### config.mk
export PLATFORM = asap7
export DESIGN_NAME = spi_slave_cfg_flat
export DESIGN_NICKNAME = d
export VERILOG_FILES = /design/src/rtl/spi_pkg.sv /design/src/rtl/spi_cfg_if.sv /design/src/rtl/spi_sync_edge.sv /design/src/rtl/spi_slave_cfg.sv /design/src/flat_wrapper.sv
export SDC_FILE = /design/constraint.sdc
export NUM_CORES = 1
export LEC_CHECK = 0
export BUFFER_PORTS_ARGS = -buffer_cell BUFx2_ASAP7_75t_R
export CORE_ASPECT_RATIO = 1.25
export CORE_MARGIN = 1
export CORE_UTILIZATION = 45
export CORNER = BC
export DETAILED_ROUTE_END_ITERATION = 6
export PLACE_DENSITY = 0.75
export SYNTH_ARGS = -nofsm -noshare
export SYNTH_HDL_FRONTEND = slang
export SYNTH_HIERARCHICAL = 1
export SYNTH_MINIMUM_KEEP_SIZE = 0
export SYNTH_SLANG_ARGS = --single-unit
### constraint.sdc
# times in ps, capacitances in fF
create_clock -name i_clk -period 630 [get_ports i_clk]
set_input_delay 126 -clock i_clk [delete_from_list [all_inputs] [get_ports i_clk]]
set_output_delay 126 -clock i_clk [all_outputs]
set_load 5 [all_outputs]
### src/rtl/spi_pkg.sv
// spi_pkg: shared state encoding and width helper
// for the spi_slave_cfg slice.
package spi_pkg;

  typedef logic [1:0] state_t;

  localparam state_t IDLE   = 2'd0;
  localparam state_t LOAD   = 2'd1;
  localparam state_t ACTIVE = 2'd2;

  function automatic int clog2(input int v);
    int r;
    r = 0;
    for (int x = v - 1; x > 0; x = x >> 1)
      r++;
    return r;
  endfunction

endpackage

### src/rtl/spi_cfg_if.sv
// spi_cfg_if: parallel side of the SPI slave.
// TX valid/ready, RX pulse, status pulses, busy.
interface spi_cfg_if #(
  parameter int NB_BITS = 32
);

  logic [NB_BITS-1:0] i_tx_data;
  logic               i_tx_valid;
  logic               o_tx_ready;
  logic [NB_BITS-1:0] o_rx_data;
  logic               o_rx_valid;
  logic               o_underrun;
  logic               o_abort;
  logic               o_busy;

  modport slave (
    input  i_tx_data,
    input  i_tx_valid,
    output o_tx_ready,
    output o_rx_data,
    output o_rx_valid,
    output o_underrun,
    output o_abort,
    output o_busy
  );

  modport master (
    output i_tx_data,
    output i_tx_valid,
    input  o_tx_ready,
    input  o_rx_data,
    input  o_rx_valid,
    input  o_underrun,
    input  o_abort,
    input  o_busy
  );

endinterface

### src/rtl/spi_sync_edge.sv
// spi_sync_edge: NB_SYNC-flop synchroniser plus a level
// register; i_d -> o_lvl/o_rise/o_fall, latency NB_SYNC+1.
module spi_sync_edge #(
  parameter int   NB_SYNC = 2,
  parameter logic RST_VAL = 1'b0
) (
  input  logic i_clk,
  input  logic i_rst,
  input  logic i_d,
  output logic o_lvl,
  output logic o_rise,
  output logic o_fall
);

  logic [NB_SYNC-1:0] r_sync;
  logic               r_lvl;
  logic               r_prev;

  always_ff @(posedge i_clk) begin
    if (i_rst) begin
      r_sync <= {NB_SYNC{RST_VAL}};
      r_lvl  <= RST_VAL;
      r_prev <= RST_VAL;
    end else begin
      r_sync <= {r_sync[NB_SYNC-2:0], i_d};
      r_lvl  <= r_sync[NB_SYNC-1];
      r_prev <= r_lvl;
    end
  end

  assign o_lvl  = r_lvl;
  assign o_rise = r_lvl & ~r_prev;
  assign o_fall = ~r_lvl & r_prev;

endmodule

### src/rtl/spi_slave_cfg.sv
// spi_slave_cfg: oversampled SPI slave, all CPOL/CPHA modes.
// Pins: i_sclk/i_mosi/i_cs_n in, o_miso/o_miso_oe out;
// bus: TX valid/ready, RX pulse, underrun/abort, busy.
module spi_slave_cfg
  import spi_pkg::*;
#(
  parameter int NB_BITS   = 32,
  parameter bit CPOL      = 1'b0,
  parameter bit CPHA      = 1'b0,
  parameter bit MSB_FIRST = 1'b1,
  parameter int NB_SYNC   = 2
) (
  input  logic     i_clk,
  input  logic     i_rst,
  input  logic     i_sclk,
  input  logic     i_mosi,
  input  logic     i_cs_n,
  output logic     o_miso,
  output logic     o_miso_oe,
  spi_cfg_if.slave bus
);

  localparam int CW = clog2(NB_BITS);
  localparam logic [CW-1:0] LAST = CW'(NB_BITS - 1);

  state_t r_state;
  state_t w_next;

  logic w_unused_sck;
  logic w_sck_rise;
  logic w_sck_fall;
  logic w_cs_lvl;
  logic w_unused_csr;
  logic w_cs_fall;
  logic w_mosi;
  logic w_unused_mr;
  logic w_unused_mf;

  logic [NB_BITS-1:0] r_hold;
  logic               r_full;
  logic [NB_BITS-1:0] r_tx_sr;
  logic [NB_BITS-1:0] r_rx_sr;
  logic [NB_BITS-1:0] r_rx_data;
  logic [CW-1:0]      r_bit_cnt;
  logic               r_first;
  logic               r_empty_ld;
  logic               r_rx_valid;
  logic               r_underrun;
  logic               r_abort;

  logic               w_lead;
  logic               w_trail;
  logic               w_act;
  logic               w_sample;
  logic               w_shift;
  logic               w_done;
  logic               w_wr;
  logic               w_load;
  logic               w_abort;
  logic               w_busy;
  logic [NB_BITS-1:0] w_rx_next;

  spi_sync_edge #(.NB_SYNC(NB_SYNC), .RST_VAL(CPOL)) u_sck (
    .i_clk  (i_clk),
    .i_rst  (i_rst),
    .i_d    (i_sclk),
    .o_lvl  (w_unused_sck),
    .o_rise (w_sck_rise),
    .o_fall (w_sck_fall)
  );

  spi_sync_edge #(.NB_SYNC(NB_SYNC), .RST_VAL(1'b1)) u_cs (
    .i_clk  (i_clk),
    .i_rst  (i_rst),
    .i_d    (i_cs_n),
    .o_lvl  (w_cs_lvl),
    .o_rise (w_unused_csr),
    .o_fall (w_cs_fall)
  );

  spi_sync_edge #(.NB_SYNC(NB_SYNC), .RST_VAL(1'b0)) u_mosi (
    .i_clk  (i_clk),
    .i_rst  (i_rst),
    .i_d    (i_mosi),
    .o_lvl  (w_mosi),
    .o_rise (w_unused_mr),
    .o_fall (w_unused_mf)
  );

  assign w_lead   = CPOL ? w_sck_fall : w_sck_rise;
  assign w_trail  = CPOL ? w_sck_rise : w_sck_fall;
  assign w_act    = (r_state == ACTIVE) && !w_cs_lvl;
  assign w_sample = w_act && (CPHA ? w_trail : w_lead);
  assign w_shift  = w_act && (CPHA ? w_lead : w_trail);
  assign w_done   = w_sample && (r_bit_cnt == LAST);
  assign w_wr     = bus.i_tx_valid && !r_full;

  assign w_rx_next = MSB_FIRST ?
    {r_rx_sr[NB_BITS-2:0], w_mosi} :
    {w_mosi, r_rx_sr[NB_BITS-1:1]};

  always_ff @(posedge i_clk) begin
    if (i_rst) r_state <= IDLE;
    else       r_state <= w_next;
  end

  always_comb begin
    w_next = r_state;
    unique case (r_state)
      IDLE:    if (w_cs_fall) w_next = LOAD;
      LOAD:    w_next = w_cs_lvl ? IDLE : ACTIVE;
      ACTIVE:  if (w_cs_lvl) w_next = IDLE;
      default: w_next = IDLE;
    endcase
  end

  always_comb begin
    w_load  = 1'b0;
    w_abort = 1'b0;
    w_busy  = 1'b0;
    unique case (r_state)
      IDLE: begin
      end
      LOAD: begin
        w_load = 1'b1;
        w_busy = 1'b1;
      end
      ACTIVE: begin
        w_load  = w_done;
        w_abort = w_cs_lvl && (r_bit_cnt != '0);
        w_busy  = 1'b1;
      end
      default: begin
      end
    endcase
  end

  // A fresh word's first bit is already on MISO after a
  // load, so the next shift edge is swallowed unless a
  // sample edge came first (frame start with CPHA=0).
  // Underrun is flagged at the first sample of a word, so
  // the reload after a frame's last word never reports.
  always_ff @(posedge i_clk) begin
    if (i_rst) begin
      r_hold     <= '0;
      r_full     <= 1'b0;
      r_tx_sr    <= '0;
      r_rx_sr    <= '0;
      r_rx_data  <= '0;
      r_bit_cnt  <= '0;
      r_first    <= 1'b0;
      r_empty_ld <= 1'b0;
      r_rx_valid <= 1'b0;
      r_underrun <= 1'b0;
      r_abort    <= 1'b0;
    end else begin
      r_rx_valid <= 1'b0;
      r_underrun <= 1'b0;
      r_abort    <= w_abort;

      if (w_load && r_full) begin
        r_full <= 1'b0;
      end else if (w_wr) begin
        r_full <= 1'b1;
        r_hold <= bus.i_tx_data;
      end

      if (w_load) begin
        r_tx_sr    <= r_full ? r_hold : '0;
        r_empty_ld <= !r_full;
        r_first    <= 1'b1;
      end else if (w_shift) begin
        r_first <= 1'b0;
        if (!r_first)
          r_tx_sr <= MSB_FIRST ? r_tx_sr << 1 : r_tx_sr >> 1;
      end else if (w_sample) begin
        r_first <= 1'b0;
      end

      if (w_sample) begin
        r_rx_sr <= w_rx_next;
        if (r_bit_cnt == '0 && r_empty_ld)
          r_underrun <= 1'b1;
        if (w_done) begin
          r_bit_cnt  <= '0;
          r_rx_data  <= w_rx_next;
          r_rx_valid <= 1'b1;
        end else begin
          r_bit_cnt <= r_bit_cnt + 1'b1;
        end
      end

      if (r_state != ACTIVE)
        r_bit_cnt <= '0;
    end
  end

  assign o_miso_oe = ~w_cs_lvl;
  assign o_miso    = o_miso_oe &
    (MSB_FIRST ? r_tx_sr[NB_BITS-1] : r_tx_sr[0]);

  assign bus.o_tx_ready = ~r_full;
  assign bus.o_rx_data  = r_rx_data;
  assign bus.o_rx_valid = r_rx_valid;
  assign bus.o_underrun = r_underrun;
  assign bus.o_abort    = r_abort;
  assign bus.o_busy     = w_busy;

endmodule
### src/flat_wrapper.sv
// flat-port wrapper written by rule: the top's interface ports become plain ports
module spi_slave_cfg_flat import spi_pkg::*;
#(
  parameter int NB_BITS   = 32,
  parameter bit CPOL      = 1'b0,
  parameter bit CPHA      = 1'b0,
  parameter bit MSB_FIRST = 1'b1,
  parameter int NB_SYNC   = 2
)
  (i_clk, i_rst, i_sclk, i_mosi, i_cs_n, o_miso, o_miso_oe, bus_i_tx_data, bus_i_tx_valid, bus_o_tx_ready, bus_o_rx_data, bus_o_rx_valid, bus_o_underrun, bus_o_abort, bus_o_busy);
  spi_cfg_if #(.NB_BITS(NB_BITS)) bus_i ();
  input  logic i_clk;
  input  logic i_rst;
  input  logic i_sclk;
  input  logic i_mosi;
  input  logic i_cs_n;
  output logic o_miso;
  output logic o_miso_oe;
  input wire logic [$bits(bus_i.i_tx_data)-1:0] bus_i_tx_data;
  input wire logic [$bits(bus_i.i_tx_valid)-1:0] bus_i_tx_valid;
  output wire logic [$bits(bus_i.o_tx_ready)-1:0] bus_o_tx_ready;
  output wire logic [$bits(bus_i.o_rx_data)-1:0] bus_o_rx_data;
  output wire logic [$bits(bus_i.o_rx_valid)-1:0] bus_o_rx_valid;
  output wire logic [$bits(bus_i.o_underrun)-1:0] bus_o_underrun;
  output wire logic [$bits(bus_i.o_abort)-1:0] bus_o_abort;
  output wire logic [$bits(bus_i.o_busy)-1:0] bus_o_busy;
  assign bus_i.i_tx_data = bus_i_tx_data;
  assign bus_i.i_tx_valid = bus_i_tx_valid;
  assign bus_o_tx_ready = bus_i.o_tx_ready;
  assign bus_o_rx_data = bus_i.o_rx_data;
  assign bus_o_rx_valid = bus_i.o_rx_valid;
  assign bus_o_underrun = bus_i.o_underrun;
  assign bus_o_abort = bus_i.o_abort;
  assign bus_o_busy = bus_i.o_busy;
  spi_slave_cfg #(.NB_BITS(NB_BITS), .CPOL(CPOL), .CPHA(CPHA), .MSB_FIRST(MSB_FIRST), .NB_SYNC(NB_SYNC)) u_core (.i_clk(i_clk), .i_rst(i_rst), .i_sclk(i_sclk), .i_mosi(i_mosi), .i_cs_n(i_cs_n), .o_miso(o_miso), .o_miso_oe(o_miso_oe), .bus(bus_i));
endmodule
==> out/metrics.yaml, run 1 <==
logic_synthesis:
  syn_area_um2: 91.7
  netlist_instances: 683
  syn_area_per_cell_um2: 0.134
  ys_warn_count: 36
  synth_fp_nets: 721
sta:
  period_share_pct: 57.2
  tightestPinTransition_ps: 231
  slew_headroom_pct: 27.9
  final.setup.tns_ps: 0
  hold_violations: 0
  fin_crit_ps: 361
  clock_skew_ps: 7.84
  fmax_ghz: 2.77
  fin_hold_ws_ps: 27.5
  rsz0062_at_grt: "false"
  fin_ws_ps: 270
  setup_violations: 0
  report.final.slew_viol_count: 0
grt:
  grt_max_degree: 68
  grt_pass1_vias: 5729
  grt_pass1_wl_um: 2530
  track_usage_pct: 7.19
  gr-total-overflow: 0
route:
  top_layer: "M5"
  wl_m2_um: 585
  drtIter0Drc: 195
  ant_nets: 0
  drc: 0
  first_pass_iters: 4
  wl_per_cell_um: 1.79
  routed_via_density: 6.91
  dr_wl_m3_um: 776
  m4_length_um: 124
  vias: 5897
  drt-total-wl_um: 1530
worst_setup_path:
  start_kind: "flip-flop"
  startpoint: "u_core/r_full"
  critPathTopFamily: "flip-flops"
  cp.depth: 1
  crit_slowest_cell: "DFFHQNx1"
  criticalPathCategory: "reg2out"
  crit_path_end: "bus_o_tx_ready"
  endpoint_kind: "primary output"
  path_max_fanout: 35
  cp.required_ps: 504
  cp_cell_sequence: "BUFx2"
  r2r_cells: 5
  reg2reg_from: "u_core/r_state[1]"
  r2r_setup_slack_ps: 274
  slowest_delay_ps: 123
  critPathBufInv: 1
  r2r_end: "u_core/r_tx_sr[19]"
  cp.arrival_ps: 235
placed_design:
  place_ws_ps: 230
  gp_congestion: 0.542
  dp_hpwl_um: 960
  io_buffers: 76
floorplan:
  chipHeight_um: 18.0
  die_width_um: 14.8
  dieArea_um2: 265
  io_pins: 77
  core_area_um2: 199
  num_rows: 58
  start_util_pct: 46.1
cts:
  cts.sinks: 151
  postCtsSetupRepairBufs: 0
  cts-buffers-inserted: 17
  cts_resized: 0
  cts_root_buffer: "BUFx4"
  postCtsHoldBufs: 0
  cts_buffer_depth: 2
  htreeDepth: 4
  cts_tree: "done"
  path_clk_slew_ps: 14
  clk_latency_ps: 65
final_layout:
  fin_nets: 762
  syn_to_final_growth_pct: 12.9
  n_antenna_cell: 0
  layout-drive-gt1-share_pct: 37.7
  layout_common_cells: "DFFHQNx1 (151), OA211x2 (96), INVx1 (86)"
  final_common_cell: "DFFHQNx1"
pwr:
  clkPwrFrac_pct: 48.4
  power_switching_share_pct: 24.5
  peakVddDrop_mv: 2.25
  pwr-share-seq_pct: 47.0
  power.leakage_nw: 69.2
  p_switching_w: 0.000198
  p_per_area_nw_per_um2: 7830
  p_int_w: 0.000611
  power_w: 0.000810
  power_frac_comb_pct: 4.7
run:
  maxCapViolations: 0
min_path:
  min_path_type: "reg2reg"
outcome:
  status: "finished, final reports clean"
## routing by layer
| metal | GRT usage [%] | up-vias |
|---|---|---|
| M4 | 2.86 | 50 |
| M6 | 0 | 0 |
| M2 | 15.2 | 3194 |
| M7 | 0 | - |
| M3 | 14.9 | 277 |
| M5 | 2.18 | 0 |
| M1 | - | 2376 |
## cell type report
class	instances	area, µm²
clock buffers	20	4.48
repair buffers	77	5.69
multi-input cells	385	39.3
inverters	92	4.20
well taps	116	3.38
clock inverters	12	2.43
flip-flops and latches	151	44.0
fillers	974	95.3
## worst min path at each step
stage,slack [ps],depth (start not counted),to,start
2_1_floorplan,30,1,u_core/u_cs/o_lvl,u_core/u_cs/r_sync[1]
3_3_place_gp,31,1,u_core/u_cs/r_sync[1],u_core/u_cs/r_sync[0]
3_5_place_dp,31,1,u_core/u_cs/o_lvl,u_core/u_cs/r_sync[1]
4_1_cts,29,1,u_core/u_cs/o_lvl,u_core/u_cs/r_sync[1]
5_1_grt,28,1,u_core/u_cs/o_lvl,u_core/u_cs/r_sync[1]
6_report,27,1,u_core/u_cs/o_lvl,u_core/u_cs/r_sync[1]
## worst reg2reg max path, stage delays in order (launching register included)
cell and delay [ps]:
DFFHQNx1 56, INVx1 20, AND5x1 80, NAND2x1 135
AO32x1 39, OA21x2 16
## registers in the layout, indices dropped and copies added, names as in the netlist
signal,count
u_core/bus.o_rx_data,32
u_core/r_hold,32
u_core/r_tx_sr,32
u_core/r_rx_sr,31
u_core/r_bit_cnt,5
u_core/r_state,2
u_core/u_cs/r_sync,2
u_core/u_mosi/r_sync,2
u_core/u_sck/r_sync,2
u_core/bus.o_abort,1
u_core/bus.o_rx_valid,1
u_core/bus.o_underrun,1
u_core/r_empty_ld,1
u_core/r_first,1
u_core/r_full,1
u_core/u_cs/o_lvl,1
u_core/u_cs/r_prev,1
u_core/u_mosi/o_lvl,1
u_core/u_sck/o_lvl,1
u_core/u_sck/r_prev,1
## power by group through the flow
| stage | Combinational (W) | Sequential, W | Clock, W |
|---|---|---|---|
| floorplan | 0.0000323 | 0.000389 | 0 |
| global placement | 0.0000368 | 0.000392 | 0 |
| detailed placement | 0.0000375 | 0.000392 | 0 |
| CTS | 0.0000376 | 0.000381 | 0.000395 |
| global route | 0.0000396 | 0.000381 | 0.000406 |
| finish | 0.0000377 | 0.000380 | 0.000392 |
## through the flow
| step | area (µm²) | instances | util [%] |
|---|---|---|---|
| CTS | 103 | 853 | 52.1 |
| finish | 103 | 853 | 52.1 |
| detailed placement | 96.6 | 821 | 48.6 |
| global placement | 96.6 | 821 | 48.6 |
| global route | 103 | 853 | 52.1 |
| floorplan | 91.6 | 683 | - |
(Power assumes the default switching activity.)
==> run 2: changes to the inputs <==
- clock period: 630 -> 360 ps (I/O delays scaled with it)
==> out/metrics.yaml, run 2 (synthesis results as in run 1) <==
outcome:
  status: "finished, final reports clean"  # unchanged
worst_setup_path:
  path_max_fanout: 20  # was 35
  startpoint: "u_core/r_state[0]"  # was u_core/r_full
  cp.arrival_ps: 328  # was 235 ps
  start_kind: "flip-flop"  # unchanged
  endpoint_kind: "flip-flop"  # was primary output
  cp.required_ps: 418  # was 504 ps
  criticalPathCategory: "reg2reg"  # was reg2out
  reg2reg_from: "u_core/r_state[0]"  # was u_core/r_state[1]
final_layout:
  final_common_cell: "DFFHQNx1"  # unchanged
  syn_to_final_growth_pct: 13.7  # was 12.9%
  fin_nets: 770  # was 762
  n_antenna_cell: 0  # unchanged
  layout-drive-gt1-share_pct: 38.4  # was 37.7%
  multi_input_area_um2: 39.3  # unchanged
  fill_cells: 952  # was 974
  regArea_um2: 44.0  # unchanged
  layout_common_cells: "DFFHQNx1 (151), OA211x2 (96), INVx1 (86)"  # unchanged
sta:
  hold_violations: 0  # unchanged
  report.final.slew_viol_count: 0  # unchanged
  fin_ws_ps: 90.4  # was 270 ps
  fin_crit_ps: 270
  rsz0062_at_grt: "false"  # unchanged
  fmax_ghz: 3.71
  slew_headroom_pct: 53.5  # was 27.9%
  final.setup.tns_ps: 0  # unchanged
  clock_skew_ps: 3.94  # was 7.84 ps
  tightestPinTransition_ps: 149  # was 231 ps
  period_share_pct: 74.9
  setup_violations: 0  # unchanged
route:
  ant_nets: 0  # unchanged
  wl_per_cell_um: 1.81  # was 1.79 µm
  wl_m2_um: 578  # was 585 µm
  drt-total-wl_um: 1560  # was 1530 µm
  first_pass_iters: 4  # unchanged
  m4_length_um: 123  # was 124 µm
  dr_wl_m3_um: 802  # was 776 µm
  drc: 0  # unchanged
  drtIter0Drc: 206  # was 195
  routed_via_density: 6.87  # was 6.91
  vias: 5918  # was 5897
grt:
  track_usage_pct: 7.32  # was 7.19%
  gr-total-overflow: 0  # unchanged
  grt_pass1_wl_um: 2540  # was 2530 µm
  grt_pass1_vias: 5750  # was 5729
  grt_max_degree: 66  # was 68
cts:
  cts.sinks: 151  # unchanged
  cts-buffers-inserted: 17  # unchanged
  postCtsHoldBufs: 0  # unchanged
  htreeDepth: 4  # unchanged
  cts_resized: 0  # unchanged
  path_clk_slew_ps: 14  # about the same
  cts_tree: "done"  # unchanged
  cts_buffer_depth: 2  # unchanged
  clk_latency_ps: 64  # was 65 ps
  cts_root_buffer: "BUFx4"  # unchanged
  postCtsSetupRepairBufs: 0  # unchanged
min_path:
  min_path_type: "in2reg"  # was reg2reg
  hold_start: "i_mosi"  # was u_core/u_cs/r_sync[1]
floorplan:
  num_rows: 58  # unchanged
  chipHeight_um: 18.0  # unchanged
  dieArea_um2: 265  # unchanged
  start_util_pct: 46.1  # unchanged
  io_pins: 77  # unchanged
  die_width_um: 14.8  # unchanged
  core_area_um2: 199  # unchanged
placed_design:
  gp_congestion: 0.580  # was 0.542
  io_buffers: 76  # unchanged
  place_ws_ps: 93.7  # was 230 ps
  dp_hpwl_um: 1010  # was 960 µm
run:
  maxCapViolations: 0  # unchanged
pwr:
  peakVddDrop_mv: 4.51  # was 2.25 mV
  power_w: 0.00141  # was 0.000810 W
  p_per_area_nw_per_um2: 13600  # was 7830 nW/µm²
  power.leakage_nw: 70.1  # was 69.2 nW
[run 2: cell count changes in the layout (fill, tap and decap cells not counted)]
cell,before,now
BUFx3,0,7
INVx5,2,1
CKINVDCx5p33,2,3
INVx6,3,4
BUFx6f,1,2
CKINVDCx6p67,2,1
[run 2: area by class of cell]
class / instances / share of cell area, %
sequential: 151 / 42.2
clock inverter: 12 / 2.32
timing repair buffer: 85 / 6.18
tap: 116 / 3.25
inverter: 92 / 4.03
multi-input combinational: 385 / 37.7
clock buffer: 20 / 4.29
[run 2: per-stage QoR]
stage / utilization, % / area (µm²) / hold slack [ps] / std cells
floorplan: - / 91.6 / 30.3 / 683
global placement: 49.0 / 97.3 / 30.9 / 829
detailed placement: 49.0 / 97.3 / 30.7 / 829
CTS: 52.4 / 104 / 20.0 / 861
global route: 52.4 / 104 / 17.0 / 861
finish: 52.4 / 104 / 21.2 / 861
[run 2: metal layers]
| layer | share of wire, % | up-vias | track usage [%] |
|---|---|---|---|
| M1 | - | 2392 | - |
| M6 | 0 | 0 | 0 |
| M7 | 0 | - | 0 |
| M5 | 3.5 | 0 | 2.55 |
| M3 | 51 | 280 | 15.4 |
| M4 | 7.9 | 55 | 3.03 |
| M2 | 37 | 3191 | 14.8 |
[run 2: worst paths after layout]
kind              cells after the start  slack, ps                       to
setup / recovery                      5         90       u_core/r_tx_sr[19]
hold reg to reg                       1         29    u_core/u_cs/r_sync[1]
setup reg to reg                      5         90       u_core/r_tx_sr[19]
hold / removal                        2         21  u_core/u_mosi/r_sync[0]
[run 2: report_power, final]
group          internal, W  total (W)  switching [W]
Sequential        0.000650   0.000662      0.0000115
Combinational    0.0000324  0.0000693      0.0000369
Clock             0.000385   0.000684       0.000298
[run 2: critical path, stage by stage (launching register included)]
cell      delay, ps
DFFHQNx1         53
INVx1            22
OR5x1            73
OA211x2          65
AO32x1           31
OA21x2           18
==> run 3: changes to the inputs <==
- clock period: 360 -> 280 ps (I/O delays scaled with it)
==> out/metrics.yaml, run 3 (synthesis results as in run 1) <==
outcome:
  status: "finished, final reports clean"  # unchanged
worst_setup_path:
  endpoint_kind: "flip-flop"  # unchanged
  start_kind: "flip-flop"  # unchanged
  slowest_delay_ps: 55  # was 73 ps
  r2r_cells: 7  # was 5
  criticalPathCategory: "reg2reg"  # unchanged
  cp_cell_sequence: "INVx4 -> AND2x4 -> INVx1 -> OR5x1 -> OA21x2 -> OR3x1 -> AOI21x1"  # was INVx1 -> OR5x1 -> OA211x2 -> AO32x1 -> OA21x2
  path_max_fanout: 32  # was 20
  reg2reg_from: "u_core/u_sck/o_lvl"  # was u_core/r_state[0]
  critPathTopFamily: "simple AND/OR/NAND/NOR gates"  # was compound AO/OA/AOI/OAI gates
  r2r_end: "u_core/r_tx_sr[16]"  # was u_core/r_tx_sr[19]
  r2r_setup_slack_ps: 32  # was 90 ps
  critPathBufInv: 2  # was 1
  cp.arrival_ps: 296  # was 328 ps
  crit_slowest_cell: "OA21x2"  # was OR5x1
  cp.required_ps: 328  # was 418 ps
sta:
  fin_hold_ws_ps: 6.92  # was 21.2 ps
  final.setup.tns_ps: 0  # unchanged
  fin_crit_ps: 248  # was 270 ps
  fmax_ghz: 4.03  # was 3.71 GHz
  period_share_pct: 88.7  # was 74.9%
  clock_skew_ps: 6.28  # was 3.94 ps
  slew_headroom_pct: 66.4  # was 53.5%
  report.final.slew_viol_count: 0  # unchanged
  setup_violations: 0  # unchanged
  rsz0062_at_grt: "false"  # unchanged
  hold_violations: 0  # unchanged
  tightestPinTransition_ps: 108  # was 149 ps
route:
  dr_wl_m3_um: 794  # was 802 µm
  m4_length_um: 124  # was 123 µm
  drc: 0  # unchanged
  vias: 5863  # was 5918
  routed_via_density: 6.75  # was 6.87
  first_pass_iters: 4  # unchanged
  wl_m2_um: 583  # was 578 µm
  ant_nets: 0  # unchanged
  drtIter0Drc: 259  # was 206
  drt-total-wl_um: 1550  # was 1560 µm
  wl_per_cell_um: 1.79  # was 1.81 µm
min_path:
  min_path_type: "in2reg"  # unchanged
  hold_start: "i_sclk"  # was i_mosi
  hold-path-cell-count: 2  # unchanged
  hold_end: "u_core/u_sck/r_sync[0]"  # was u_core/u_mosi/r_sync[0]
grt:
  grt_pass1_wl_um: 2550  # was 2540 µm
  grt_pass1_vias: 5740  # was 5750
  track_usage_pct: 7.29  # was 7.32%
  grt_max_degree: 62  # was 66
  gr-total-overflow: 0  # unchanged
floorplan:
  start_util_pct: 46.1  # unchanged
  dieArea_um2: 265  # unchanged
  num_rows: 58  # unchanged
  core_area_um2: 199  # unchanged
  chipHeight_um: 18.0  # unchanged
  io_pins: 77  # unchanged
  die_width_um: 14.8  # unchanged
final_layout:
  layout_common_cells: "DFFHQNx1 (151), OA211x2 (96), INVx1 (86)"  # unchanged
  final_area_um2: 105  # was 104 µm²
  n_antenna_cell: 0  # unchanged
  syn_to_final_growth_pct: 14.2  # was 13.7%
  fin_nets: 777  # was 770
  layout-drive-gt1-share_pct: 39.0  # was 38.4%
  final_common_cell: "DFFHQNx1"  # unchanged
run:
  maxCapViolations: 0  # unchanged
pwr:
  p_per_area_nw_per_um2: 17100  # was 13600 nW/µm²
  power_switching_share_pct: 24.8  # was 24.5%
  clkPwrFrac_pct: 47.6  # was 48.3%
  peakVddDrop_mv: 5.62  # was 4.51 mV
  p_int_w: 0.00135  # was 0.00107 W
  power_frac_comb_pct: 5.0  # was 4.9%
  power.leakage_nw: 70.6  # was 70.1 nW
  p_switching_w: 0.000444  # was 0.000347 W
  pwr-share-seq_pct: 47.4  # was 46.8%
placed_design:
  placed_cell_area_um2: 97.9  # was 97.3 µm²
  io_buffers: 76  # unchanged
  gp_congestion: 0.551  # was 0.580
  dp_hpwl_um: 1030  # was 1010 µm
cts:
  cts-buffers-inserted: 17  # unchanged
  postCtsSetupRepairBufs: 0  # unchanged
  htreeDepth: 4  # unchanged
  cts.sinks: 151  # unchanged
  postCtsHoldBufs: 0  # unchanged
  path_clk_slew_ps: 13  # was 14 ps
  cts_buffer_depth: 2  # unchanged
  cts_root_buffer: "BUFx4"  # unchanged
  cts_resized: 0  # unchanged
  cts_tree: "done"  # unchanged
  clk_latency_ps: 64  # about the same
run 3: cell types whose count changed in the layout (fill, tap and decap cells not counted):
cell    delta
INVx6      -2
BUFx12     +1
INVx8      +1
BUFx3      +7
BUFx24     -1
INVx5      +1
run 3: layout make-up:
cell class | count | area, µm²
inverters | 92 | 4.20
fillers | 955 | 94.1
repair buffers | 92 | 7.06
clock buffers | 20 | 4.27
well taps | 116 | 3.38
multi-input cells | 385 | 39.3
clock inverters | 12 | 2.43
flip-flops and latches | 151 | 44.0
run 3: metrics by stage:
| step | setup WS, ps | util (%) | std cells | power (W) |
|---|---|---|---|---|
| after floorplan | 69.0 | - | 683 | 0.000948 |
| after global placement | 43.1 | 49.3 | 836 | 0.000964 |
| after detailed placement | 41.7 | 49.3 | 836 | 0.000966 |
| after CTS | 34.9 | 52.7 | 868 | 0.00180 |
| after global routing | 28.7 | 52.7 | 868 | 0.00183 |
| final | 31.7 | 52.7 | 868 | 0.00179 |
run 3: metal layers:
| metal | track usage, % | up-vias | share of wire [%] |
|---|---|---|---|
| M6 | 0 | 0 | 0 |
| M5 | 2.43 | 0 | 3.1 |
| M7 | 0 | - | 0 |
| M4 | 2.80 | 45 | 8.0 |
| M3 | 15.2 | 282 | 51 |
| M1 | - | 2406 | - |
| M2 | 15.2 | 3130 | 38 |
run 3: worst max path at each step:
| stage | from | endpoint | slack (ps) | cells past startpoint |
|---|---|---|---|---|
| 3_5_place_dp | u_core/u_sck/o_lvl | u_core/r_tx_sr[0] | 42 | 7 |
| 4_1_cts | u_core/u_sck/o_lvl | u_core/r_tx_sr[1] | 35 | 7 |
| 6_report | u_core/u_sck/o_lvl | u_core/r_tx_sr[16] | 32 | 7 |
| 5_1_grt | u_core/u_sck/o_lvl | u_core/r_tx_sr[24] | 29 | 7 |
| 3_3_place_gp | u_core/u_sck/o_lvl | u_core/r_tx_sr[0] | 43 | 7 |
| 2_1_floorplan | u_core/u_sck/o_lvl | u_core/r_tx_sr[31] | 69 | 9 |
run 3: power groups by stage:
stage	registers, W	clock network, W	logic (W)
final	0.000851	0.000854	0.0000890
after global routing	0.000851	0.000887	0.0000933
after CTS	0.000852	0.000862	0.0000891
after detailed placement	0.000877	0	0.0000888
after global placement	0.000877	0	0.0000869
after floorplan	0.000875	0	0.0000727
